<file path="src/rtl/reg_bank_arbiter_pkg.sv">
// Shared definitions for the register-bank arbiter: bus widths and FSM state encoding.
package reg_bank_arbiter_pkg;

    localparam int ADDR_W = 8;
    localparam int DATA_W = 8;

    typedef enum logic [2:0] {
        ST_IDLE      = 3'd0,
        ST_IIC_WR    = 3'd1,
        ST_UART_RD   = 3'd2,
        ST_UART_WR   = 3'd3,
        ST_UART_DONE = 3'd4,
        ST_REFR      = 3'd5,
        ST_REFR_DONE = 3'd6
    } state_e;

endpackage

</file>
<file path="src/rtl/reg_bank_arbiter.sv">
// Arbitrates one external single-port RAM between I2C writes, UART commands and a
// background refresh that keeps iic_rdata tracking RAM[iic_addr].
//
// state      | meaning
// IDLE       | pick next access: pending I2C write > UART (if fair) > refresh
// IIC_WR     | write pending I2C entry to RAM
// UART_RD    | RAM read at uart_addr
// UART_WR    | RAM write of uart_wdata at uart_addr
// UART_DONE  | ack UART, capture read data, block UART until next refresh
// REFR       | RAM read at iic_addr
// REFR_DONE  | capture refresh data into iic_rdata
module reg_bank_arbiter
    import reg_bank_arbiter_pkg::*;
(
    input  logic              clk,
    input  logic              rst,
    input  logic [ADDR_W-1:0] iic_addr,
    input  logic [DATA_W-1:0] iic_wdata,
    input  logic              iic_wr_en,
    output logic [DATA_W-1:0] iic_rdata,
    input  logic              uart_req,
    input  logic              uart_we,
    input  logic [ADDR_W-1:0] uart_addr,
    input  logic [DATA_W-1:0] uart_wdata,
    output logic              uart_ack,
    output logic [DATA_W-1:0] uart_rdata,
    output logic              mem_en,
    output logic              mem_we,
    output logic [ADDR_W-1:0] mem_addr,
    output logic [DATA_W-1:0] mem_wdata,
    input  logic [DATA_W-1:0] mem_rdata,
    output logic              wr_overflow
);

    state_e              state_q, state_d;
    logic                pend_vld_q, pend_vld_d;
    logic [ADDR_W-1:0]   pend_addr_q, pend_addr_d;
    logic [DATA_W-1:0]   pend_data_q, pend_data_d;
    logic                fair_q, fair_d;
    logic                ovf_q, ovf_d;
    logic                uart_rd_q, uart_rd_d;
    logic [DATA_W-1:0]   iic_rdata_q, iic_rdata_d;
    logic [DATA_W-1:0]   uart_rdata_q, uart_rdata_d;
    logic [ADDR_W-1:0]   refr_addr_q, refr_addr_d;

    always_comb begin
        state_d      = state_q;
        pend_vld_d   = pend_vld_q;
        pend_addr_d  = pend_addr_q;
        pend_data_d  = pend_data_q;
        fair_d       = fair_q;
        ovf_d        = ovf_q;
        uart_rd_d    = uart_rd_q;
        iic_rdata_d  = iic_rdata_q;
        uart_rdata_d = uart_rdata_q;
        refr_addr_d  = refr_addr_q;
        mem_en       = 1'b0;
        mem_we       = 1'b0;
        mem_addr     = refr_addr_q;
        mem_wdata    = '0;
        uart_ack     = 1'b0;

        case (state_q)
            ST_IDLE: begin
                // An arriving strobe counts as pending so it wins over a same-cycle UART request.
                if (pend_vld_q || iic_wr_en) begin
                    state_d = ST_IIC_WR;
                end else if (uart_req && !fair_q) begin
                    state_d   = uart_we ? ST_UART_WR : ST_UART_RD;
                    uart_rd_d = !uart_we;
                end else begin
                    state_d = ST_REFR;
                end
            end
            ST_IIC_WR: begin
                mem_en     = 1'b1;
                mem_we     = 1'b1;
                mem_addr   = pend_addr_q;
                mem_wdata  = pend_data_q;
                pend_vld_d = 1'b0;
                state_d    = ST_IDLE;
            end
            ST_UART_WR: begin
                mem_en    = 1'b1;
                mem_we    = 1'b1;
                mem_addr  = uart_addr;
                mem_wdata = uart_wdata;
                state_d   = ST_UART_DONE;
            end
            ST_UART_RD: begin
                mem_en   = 1'b1;
                mem_addr = uart_addr;
                state_d  = ST_UART_DONE;
            end
            ST_UART_DONE: begin
                uart_ack = 1'b1;
                if (uart_rd_q) begin
                    uart_rdata_d = mem_rdata;
                end
                fair_d  = 1'b1;
                state_d = ST_IDLE;
            end
            ST_REFR: begin
                mem_en      = 1'b1;
                mem_addr    = iic_addr;
                refr_addr_d = iic_addr;
                fair_d      = 1'b0;
                state_d     = ST_REFR_DONE;
            end
            ST_REFR_DONE: begin
                iic_rdata_d = mem_rdata;
                state_d     = ST_IDLE;
            end
            default: state_d = ST_IDLE;
        endcase

        // Strobe capture comes last so a reload in IIC_WR overrides the clear above.
        if (iic_wr_en) begin
            if (pend_vld_q && (state_q != ST_IIC_WR)) begin
                ovf_d = 1'b1;
            end
            pend_vld_d  = 1'b1;
            pend_addr_d = iic_addr;
            pend_data_d = iic_wdata;
        end
    end

    always_ff @(posedge clk) begin
        if (rst) begin
            state_q      <= ST_IDLE;
            pend_vld_q   <= 1'b0;
            pend_addr_q  <= '0;
            pend_data_q  <= '0;
            fair_q       <= 1'b0;
            ovf_q        <= 1'b0;
            uart_rd_q    <= 1'b0;
            iic_rdata_q  <= '0;
            uart_rdata_q <= '0;
            refr_addr_q  <= '0;
        end else begin
            state_q      <= state_d;
            pend_vld_q   <= pend_vld_d;
            pend_addr_q  <= pend_addr_d;
            pend_data_q  <= pend_data_d;
            fair_q       <= fair_d;
            ovf_q        <= ovf_d;
            uart_rd_q    <= uart_rd_d;
            iic_rdata_q  <= iic_rdata_d;
            uart_rdata_q <= uart_rdata_d;
            refr_addr_q  <= refr_addr_d;
        end
    end

    // Read data is forwarded during the ack cycle so it is valid together with uart_ack.
    assign uart_rdata  = (state_q == ST_UART_DONE && uart_rd_q) ? mem_rdata : uart_rdata_q;
    assign iic_rdata   = iic_rdata_q;
    assign wr_overflow = ovf_q;

endmodule
</file>
<file path="config.mk">
export PLATFORM = ihp-sg13g2
export DESIGN_NAME = reg_bank_arbiter
export DESIGN_NICKNAME = d
export VERILOG_FILES = /design/src/rtl/reg_bank_arbiter_pkg.sv /design/src/rtl/reg_bank_arbiter.sv
export SDC_FILE = /design/constraint.sdc
export NUM_CORES = 1
export LEC_CHECK = 0
export BUFFER_PORTS_ARGS = -buffer_cell sg13g2_buf_4
export CAP_MARGIN = 20
export CORE_MARGIN = 20
export CORE_UTILIZATION = 53
export CTS_CLUSTER_SIZE = 8
export DETAILED_ROUTE_END_ITERATION = 12
export GPL_TIMING_DRIVEN = 0
export PLACE_DENSITY = 0.89
export SKIP_LAST_GASP = 1
export SLEW_MARGIN = 15
export SYNTH_ARGS = -nofsm -noshare
export SYNTH_HDL_FRONTEND = slang
export SYNTH_SLANG_ARGS = --single-unit
</file>
<file path="constraint.sdc">
create_clock -name clk -period 1.1 [get_ports clk]
set_input_delay 0.055 -clock clk [delete_from_list [all_inputs] [get_ports clk]]
set_output_delay 0.055 -clock clk [all_outputs]
set_load 0.1 [all_outputs]
</file>
==> flow_summary_export.csv, run 1 <==
group,metric,value,unit
outcome,outcome,"finished with violations",
outcome,violations,"setup timing",
power,peakVddDrop,7.27,mV
route,drc,0,
worst_setup_path,worstRegToRegCells,9,
min_path,hold_start,"rst",
sta,tightest_slew,0.220,ns
cts,cts_tree,"built",
route,dr.first_iter.drc_count,492,
die,fp-row-count,24,
worst_setup_path,crit_path_start_kind,"flop",
power,powerDensity,592,nW/um^2
route,vias,3354,
die,core-area,8580,sq um
logic_synthesis,syn_area,4800,sq um
cells_and_area,layout_common_cells,"buf_4 (63), tiehi (47), nand2_1 (46)",
global_routing,grt_pass1_vias,3054,
cts,clkSlewWorstSetupHoldPaths,0.06,ns
die,die-area,18300,sq um
cells_and_area,num_antenna_cells,0,
worst_setup_path,worstReg2RegStart,"state_q[1]",
die,ios,81,
global_routing,antenna_found_initial,0,
logic_synthesis,syn_inst,293,
sta,drv_slew,0,
worst_setup_path,cp-end-kind,"primary output",
die,die_width,135,um
placed_design,hpwl,9240,um
worst_setup_path,regToRegSetupSlack,-0.11,ns
die,initial_core_util,0.559,
cells_and_area,postLayoutCoreUtil,0.947,
sta,period_share,1.32,
cts,cts_buffers,9,
cells_and_area,final_area,8120,sq um
min_path,min_path_cells,3,
global_routing,overflow,0,
sta,whs,0.0796,ns
worst_setup_path,crit_type,"flop to primary output",
cells_and_area,area_growth_syn_to_layout,69.2,%
worst_setup_path,cp_max_fo,6,
route,dr.pass1.iters,5,
placed_design,portBuffers,79,
logic_synthesis,synth_cell_types,28,
sta,period_needed,1.46,ns
placed_design,placed_cell_area,6510,sq um
min_path,hold_end,"uart_rdata_q[2]",
logic_synthesis,yosysWarningCount,1,
placed_design,place_congestion,0.530,
min_path,holdCritPathClass,"primary input to flop",
die,well_tap_count,0,
sta,setup_ws,-0.357,ns
sta,final_hold_viol_count,0,
logic_synthesis,yosysSeqAreaShare,0.480,
flow_run,drv_cap,0,
sta,fmax,686,MHz
cts,clockRootBuffer,"buf_4",
worst_setup_path,cp.required,1.04,ns
power,p_leak,143,nW
sta,slew_headroom,0.912,
cells_and_area,seq_area,2310,sq um
logic_synthesis,syn_area_per_cell,16.4,sq um
route,final_antenna_net_count,0,
cells_and_area,final_common_cell,"buf_4",
global_routing,grt_start_max_net_pins,9,
route,vias_per_cell,6.67,
worst_setup_path,crit_arrival,1.40,ns
route,wirelength,19300,um
cts,cts.sinks,47,
sta,drv_fanout,0,
cells_and_area,drive_above_1_share,0.316,
worst_setup_path,worstReg2RegEnd,"refr_addr_q[4]",
cts,htreeDepth,3,
cells_and_area,nets,543,
sta,skew,0.0104,ns
cells_and_area,multi_input_area,2280,sq um
global_routing,grtUsageTotal,0.128,
global_routing,grt_pass1_wl,24400,um
cts,clock_latency,0.25,ns
cts,clk_path_buf_depth,2,
sta,rsz0062_at_grt,"yes",
route,wire_per_inst,38.4,um
logic_synthesis,ys_seq_elements,47,
sta,finalSetupViolCount,30,
die,die_h,135,um
cells_and_area,fillers,167,
[per-stage QoR]
stage	cells	total power, W	setup TNS, ns	worst slack [ns]
floorplan	339	0.00308	-1.88	-0.475
global placement	418	0.00336	0	0.0137
detailed placement	438	0.00341	-7.08	-0.324
CTS	490	0.00451	-2.63	-0.185
global route	503	0.00490	-7.34	-0.412
finish	503	0.00481	-5.54	-0.357
[area by class of cell]
type,count,area share
clock buffer,15,0.0214
timing repair buffer,151,0.324
multi-input combinational,215,0.281
inverter,7,0.00626
tie,47,0.0420
clock inverter,1,0.000670
buffer,20,0.0411
sequential,47,0.284
[worst max-delay path, stage by stage (launching register included)]
cell	delay (ns)
dfrbpq_2	0.21
buf_4	0.09
buf_8	0.08
buf_16	0.08
buf_16	0.07
nor2b_2	0.15
nand3_1	0.20
nand3_1	0.14
buf_8	0.14
[cell families after synthesis]
kind of cell    count (synthesis)  synth area share
simple gates                  136             0.246
compound gates                 51             0.105
flops                          47             0.480
buf+inv                        30            0.0620
mux                            28             0.106
other cells                     1           0.00151
[synthesized netlist by cell type, drive strengths merged]
library cell | count | area (sq um)
nand2 | 52 | 377
dfrbpq | 47 | 2300
a21oi | 31 | 281
nor2b | 29 | 267
mux2 | 28 | 508
buf | 23 | 259
nand2b | 19 | 172
o21ai | 11 | 99.8
nand3 | 10 | 90.7
nor2 | 8 | 61.7
inv | 7 | 38.1
nand3b | 7 | 88.9
a21o | 5 | 63.5
a221oi | 4 | 58.1
or2 | 4 | 36.3
nor3 | 2 | 18.1
nor4 | 2 | 32.7
and2 | 1 | 9.07
and3 | 1 | 12.7
or4 | 1 | 14.5
tiehi | 1 | 7.26
[timing repair]
item                                    CTS  global route
pin swaps                                21            25
endpoints found under the setup margin   47            42
resized for setup                        87            37
setup buffers                            24            18
hold buffers                             15             2
endpoints found under the hold margin    16             2
[routing by layer]
layer / share of wire / wire [um] / global-route usage
Metal5: 0.0016 / 31 / 0
Metal4: 0.15 / 2850 / 0.0152
Metal3: 0.36 / 6910 / 0.158
Metal2: 0.49 / 9500 / 0.366
[report_power, final]
part,internal [W],switching (W)
Clock,0.000366,0.000466
Sequential,0.00239,0.0000383
Combinational,0.000738,0.000809
Total,0.00349,0.00131
[sequential cells by signal, summed over array words and instances, names as in the netlist]
register      count
pend_addr_q       8
pend_data_q       8
wr_overflow       1
pend_vld_q        1
state_q           3
uart_rd_q         1
uart_rdata_q      8
iic_rdata         8
fair_q            1
refr_addr_q       8
[how the worst max path moves through the flow]
stage / cells after the start / endpoint / startpoint
6_report: 8 / mem_addr[7] / state_q[1]
5_1_grt: 8 / mem_addr[7] / state_q[1]
4_1_cts: 7 / uart_rdata[7] / state_q[1]
3_5_place_dp: 8 / uart_rdata[7] / state_q[2]
3_3_place_gp: 5 / mem_addr[3] / state_q[2]
2_1_floorplan: 5 / mem_addr[0] / state_q[2]
(Power assumes the default switching activity.)
==> inputs of run 2 (changes only) <==
--- a/config.mk
+++ b/config.mk
@@ -5,10 +5,11 @@
 export SDC_FILE = /design/constraint.sdc
 export NUM_CORES = 1
 export LEC_CHECK = 0
-export BUFFER_PORTS_ARGS = -buffer_cell sg13g2_buf_4
+export BUFFER_PORTS_ARGS = -buffer_cell sg13g2_buf_1
 export CAP_MARGIN = 20
 export CORE_MARGIN = 20
 export CORE_UTILIZATION = 53
+export CTS_CLUSTER_DIAMETER = 50
 export CTS_CLUSTER_SIZE = 8
 export DETAILED_ROUTE_END_ITERATION = 12
 export GPL_TIMING_DRIVEN = 0
==> run 2 against run 1 <==
  * The flow still finishes with violations (setup timing)
  * Via count decreased by 8.3%
  * Sequential power barely moved
  * Die area stayed put
  * Core utilization fell by 7.0 points
==> flow_summary_export.csv, run 2 (synthesized netlist as in run 1, its figures left out) <==
group,metric,value,unit
flow_run,drv_cap,0,
cells_and_area,num_antenna_cells,0,
power,power.switching,0.00123,W
cts,clkSlewWorstSetupHoldPaths,0.05,ns
power,intPower,0.00337,W
power,pwr-share-clk,0.176,
global_routing,overflow,0,
die,initial_core_util,0.559,
placed_design,place_inst,438,
placed_design,place_congestion,0.532,
cts,cts_tree,"built",
route,dr.pass1.iters,5,
worst_setup_path,cp_max_fo,7,
die,die-area,18300,sq um
global_routing,antenna_found_initial,0,
outcome,violations,"setup timing",
cts,cts.sinks,47,
sta,fmax,737,MHz
cts,htreeDepth,3,
power,pwr-share-seq,0.527,
route,final_antenna_net_count,0,
min_path,min_path_cells,3,
worst_setup_path,slowest_delay,0.23,ns
die,fp-row-count,24,
min_path,hold_end,"pend_addr_q[5]",
sta,rsz0062_at_grt,"yes",
cells_and_area,nets,528,
cells_and_area,area_growth_syn_to_layout,56.7,%
worst_setup_path,crit_path_start_kind,"flop",
sta,setup_ws,-0.257,ns
worst_setup_path,cp.required,1.04,ns
power,powerDensity,612,nW/um^2
worst_setup_path,crit_arrival,1.30,ns
route,wirelength,16400,um
route,dr.first_iter.drc_count,375,
placed_design,portBuffers,79,
sta,tightest_slew,0.442,ns
sta,final_hold_viol_count,0,
worst_setup_path,regToRegSetupSlack,-0.06,ns
sta,slew_headroom,0.824,
worst_setup_path,crit_type,"flop to primary output",
worst_setup_path,worstRegToRegCells,8,
route,vias_per_cell,6.30,
min_path,holdCritPathClass,"primary input to flop",
worst_setup_path,cp-end-kind,"primary output",
worst_setup_path,worstReg2RegEnd,"uart_rdata_q[6]",
route,wl_metal3,5980,um
cts,clock_latency,0.24,ns
die,core-area,8580,sq um
cells_and_area,layout_common_cells,"buf_1 (89), tiehi (47), nand2_1 (44), dfrbpq_1 (44), buf_8 (40)",
sta,drv_slew,0,
cells_and_area,final_common_cell,"buf_1",
cts,clk_path_buf_depth,2,
sta,finalSetupViolCount,36,
min_path,hold_start,"iic_addr[5]",
global_routing,grt_start_max_net_pins,9,
global_routing,grtUsageTotal,0.116,
cells_and_area,postLayoutCoreUtil,0.876,
route,wl_metal4,1670,um
power,power_frac_comb,0.296,
global_routing,grt_pass1_wl,22500,um
sta,whs,0.0166,ns
die,ios,81,
cts,cts_buffers,9,
route,drc,0,
placed_design,hpwl,9080,um
die,well_tap_count,0,
route,wl_metal2,8690,um
worst_setup_path,cp_cell_sequence,"buf_2 -> nor2_2 -> and3_1 -> buf_8 -> buf_16 -> buf_16 -> mux2_1 -> buf_8",
outcome,outcome,"finished with violations",
cells_and_area,fin_cells,488,
die,die_h,135,um
worst_setup_path,worstReg2RegStart,"state_q[1]",
route,vias,3075,
sta,period_share,1.23,
placed_design,pre_cts_ws,-0.432,ns
cts,clockRootBuffer,"buf_4",
power,p_leak,159,nW
global_routing,grt_pass1_vias,2959,
cells_and_area,drive_above_1_share,0.201,
worst_setup_path,critPathSlowestCell,"dfrbpq_2",
sta,drv_fanout,0,
sta,period_needed,1.36,ns
die,die_width,135,um
cells_and_area,fillers,229,
power,peakVddDrop,4.63,mV
sta,skew,0.00548,ns
power,switching_share,0.268,
route,wire_per_inst,33.6,um
## run 2: power groups by stage
stage               clock network (W)  registers, W  logic, W
global route                 0.000860       0.00243   0.00141
detailed placement                  0       0.00245  0.000840
CTS                          0.000780       0.00242   0.00120
floorplan                           0       0.00246  0.000619
global placement                    0       0.00245  0.000796
finish                       0.000810       0.00242   0.00136
## run 2: worst max-delay path by stage
stage | startpoint | end | cells past startpoint
after floorplan | state_q[2] | mem_addr[0] | 5
after global placement | state_q[2] | mem_addr[3] | 5
after detailed placement | state_q[2] | uart_rdata[7] | 8
after CTS | state_q[1] | uart_rdata[7] | 8
after global routing | state_q[1] | uart_rdata[1] | 8
final | state_q[1] | uart_rdata[6] | 8
## run 2: worst max-delay path, delay by kind of cell (launching register included)
kind / cells / cell delay (ns)
muxes: 1 / 0.18
and+or+nand+nor: 2 / 0.21
buffers and inverters: 5 / 0.45
DFF: 1 / 0.23
## run 2: metrics by stage
stage / TNS, ns / total power, W / instance area [sq um]
after global placement: -1.47 / 0.00324 / 5790
final: -4.56 / 0.00460 / 7520
after floorplan: -1.88 / 0.00308 / 5210
after global routing: -6.70 / 0.00469 / 7520
after CTS: -3.37 / 0.00440 / 7290
after detailed placement: -10.88 / 0.00329 / 5930
## run 2: what timing repair did
item | in CTS | in global routing
hold buffers | 9 | 1
gates resized for setup | 140 | 22
endpoints found under the setup margin | 39 | 41
setup buffers | 18 | 9
hold endpoints to repair | 9 | 1
pin swaps | 22 | 19
## run 2: final cells by class
class | count | area, sq um | area share
timing repair buffer | 136 | 2020 | 0.269
multi-input combinational | 215 | 2270 | 0.302
sequential | 47 | 2310 | 0.307
inverter | 7 | 45.4 | 0.00603
clock buffer | 15 | 174 | 0.0232
clock inverter | 1 | 5.44 | 0.000724
tie | 47 | 341 | 0.0454
buffer | 20 | 356 | 0.0473
## run 2: per-layer routing
layer,share of wire,track usage,vias to the layer above
Metal4,0.10,0.0115,5
Metal3,0.37,0.146,237
Metal5,0.0029,0,-
Metal1,-,-,1360
Metal2,0.53,0.332,1473
==> inputs of run 3 (changes only) <==
--- a/config.mk
+++ b/config.mk
@@ -7,13 +7,14 @@
 export LEC_CHECK = 0
 export BUFFER_PORTS_ARGS = -buffer_cell sg13g2_buf_1
 export CAP_MARGIN = 20
+export CORE_ASPECT_RATIO = 1.5
 export CORE_MARGIN = 20
 export CORE_UTILIZATION = 53
 export CTS_CLUSTER_DIAMETER = 50
 export CTS_CLUSTER_SIZE = 8
 export DETAILED_ROUTE_END_ITERATION = 12
 export GPL_TIMING_DRIVEN = 0
-export PLACE_DENSITY = 0.89
+export PLACE_DENSITY = 0.86
 export SKIP_LAST_GASP = 1
 export SLEW_MARGIN = 15
 export SYNTH_ARGS = -nofsm -noshare
==> run 3 against run 2 <==
  * The flow still finishes with violations (setup timing)
  * Via count down 2.9%
  * Clock skew up 0.0013 ns
  * Clock power decreased by 2%
  * First-iteration DRC count is 20% lower
  * Combinational power about the same
  * Die area increased by 0.86%
  * Power down 0.66%
  * Final area down 0.39%
  * Worst hold slack improved by 0.0036 ns
  * Highest routed layer unchanged
  * Register-to-register slack improved by 0.03 ns
==> flow_summary_export.csv, run 3 (synthesized netlist as in run 1, its figures left out) <==
group,metric,value,unit
sta,finalSetupViolCount,26,
power,powerDensity,610,nW/um^2
cells_and_area,layout_common_cells,"buf_1 (87), nand2_1 (51), tiehi (47)",
worst_setup_path,cp.required,1.04,ns
placed_design,place_inst,438,
cts,htreeDepth,3,
cts,clk_path_buf_depth,2,
cells_and_area,final_common_cell,"buf_1",
route,vias_per_cell,6.05,
power,pwr-share-seq,0.530,
route,final_antenna_net_count,0,
worst_setup_path,cp_max_fo,5,
cells_and_area,final_area,7490,sq um
placed_design,hpwl,9330,um
worst_setup_path,crit_path_start_kind,"flop",
cells_and_area,num_antenna_cells,0,
die,die_h,157,um
cells_and_area,area_growth_syn_to_layout,56.1,%
global_routing,antenna_found_initial,0,
cells_and_area,postLayoutCoreUtil,0.855,
cts,clockRootBuffer,"buf_4",
die,well_tap_count,0,
route,dr.first_iter.drc_count,301,
min_path,holdCritPathClass,"primary input to flop",
sta,slew_headroom,0.824,
cts,clock_latency,0.24,ns
power,pwr-share-clk,0.173,
die,core-area,8760,sq um
route,wire_per_inst,30.3,um
route,wirelength,15000,um
route,dr.pass1.iters,4,
power,power_frac_comb,0.297,
placed_design,placed_cell_area,5930,sq um
worst_setup_path,slowest_delay,0.21,ns
power,switching_share,0.263,
sta,final_hold_viol_count,0,
power,p_leak,162,nW
worst_setup_path,critPathSlowestCell,"dfrbpq_2",
outcome,outcome,"finished with violations",
worst_setup_path,cp_cell_sequence,"buf_8 -> buf_16 -> buf_16 -> buf_16 -> buf_2 -> buf_2 -> nand2_1 -> a21o_1 -> nand3_1 -> buf_8",
global_routing,grt_start_max_net_pins,9,
die,die_width,118,um
cts,cts_tree,"built",
worst_setup_path,cp-end-kind,"primary output",
global_routing,overflow,0,
sta,skew,0.00676,ns
sta,period_needed,1.38,ns
placed_design,place_congestion,0.522,
route,vias,2987,
sta,period_share,1.25,
cts,cts_buffers,9,
cts,clkSlewWorstSetupHoldPaths,0.05,ns
power,peakVddDrop,7.43,mV
power,intPower,0.00337,W
cells_and_area,fin_cells,494,
die,ios,81,
cells_and_area,drive_above_1_share,0.206,
sta,drv_fanout,0,
sta,whs,0.0202,ns
power,p_total,0.00457,W
cells_and_area,nets,534,
power,power.switching,0.00120,W
route,drc,0,
die,die-area,18400,sq um
cts,cts.sinks,47,
worst_setup_path,crit_type,"flop to primary output",
global_routing,grtUsageTotal,0.106,
die,fp-row-count,30,
outcome,violations,"setup timing",
worst_setup_path,crit_arrival,1.32,ns
worst_setup_path,path_common_cell,"buf_16",
global_routing,grt_pass1_wl,20600,um
sta,rsz0062_at_grt,"yes",
placed_design,portBuffers,79,
global_routing,grt_pass1_vias,2792,
sta,fmax,726,MHz
sta,tightest_slew,0.441,ns
die,initial_core_util,0.548,
sta,setup_ws,-0.277,ns
flow_run,drv_cap,0,
sta,drv_slew,0,
run 3: cell type report:
cell class	instances	area, sq um
Sequential cell	47	2310
Multi-Input combinational cell	215	2260
Timing Repair Buffer	142	2020
Fill cell	296	1270
Tie cell	47	341
Buffer	20	334
Clock buffer	15	174
Inverter	7	41.7
Clock inverter	1	5.44
run 3: final timing paths:
| kind | startpoint | endpoint | slack [ns] | depth (start not counted) |
|---|---|---|---|---|
| hold reg to reg | wr_overflow | wr_overflow | 0.30 | 2 |
| hold / removal | iic_addr[3] | pend_addr_q[3] | 0.02 | 3 |
| setup reg to reg | state_q[1] | refr_addr_q[5] | -0.03 | 9 |
| setup / recovery | state_q[1] | mem_addr[2] | -0.28 | 10 |
run 3: power groups by stage:
stage | logic (W) | clock network, W | registers (W)
3_3_place_gp | 0.000797 | 0 | 0.00245
4_1_cts | 0.00118 | 0.000771 | 0.00242
5_1_grt | 0.00141 | 0.000860 | 0.00242
6_report | 0.00136 | 0.000792 | 0.00242
3_5_place_dp | 0.000845 | 0 | 0.00245
2_1_floorplan | 0.000619 | 0 | 0.00246
run 3: critical path, delay by kind of cell (launching register included):
family | cells | cell delay (ns)
buf+inv | 7 | 0.59
flops | 1 | 0.21
simple gates | 2 | 0.16
compound gates | 1 | 0.11
run 3: stage by stage:
step	TNS (ns)	setup WS, ns
after global routing	-6.40	-0.346
after detailed placement	-10.04	-0.435
after global placement	-1.70	-0.187
final	-4.38	-0.277
after CTS	-2.63	-0.219
after floorplan	-1.88	-0.475
run 3: repair_timing:
action	in CTS	in global routing
endpoints found under the setup margin	40	39
hold buffers	7	3
cloned	0	0
hold endpoints to repair	6	3
setup buffers	28	9
resized for setup	128	32
pin swaps	17	13
run 3: layer usage:
metal   track usage  part of all wire  routed length [um]  vias to the layer above
Metal1            -                 -                   -                     1365
Metal2        0.307              0.52                7860                     1390
Metal3        0.126              0.35                5210                      227
Metal4       0.0214              0.13                1890                        5
Metal5            0            0.0015                  22                        -
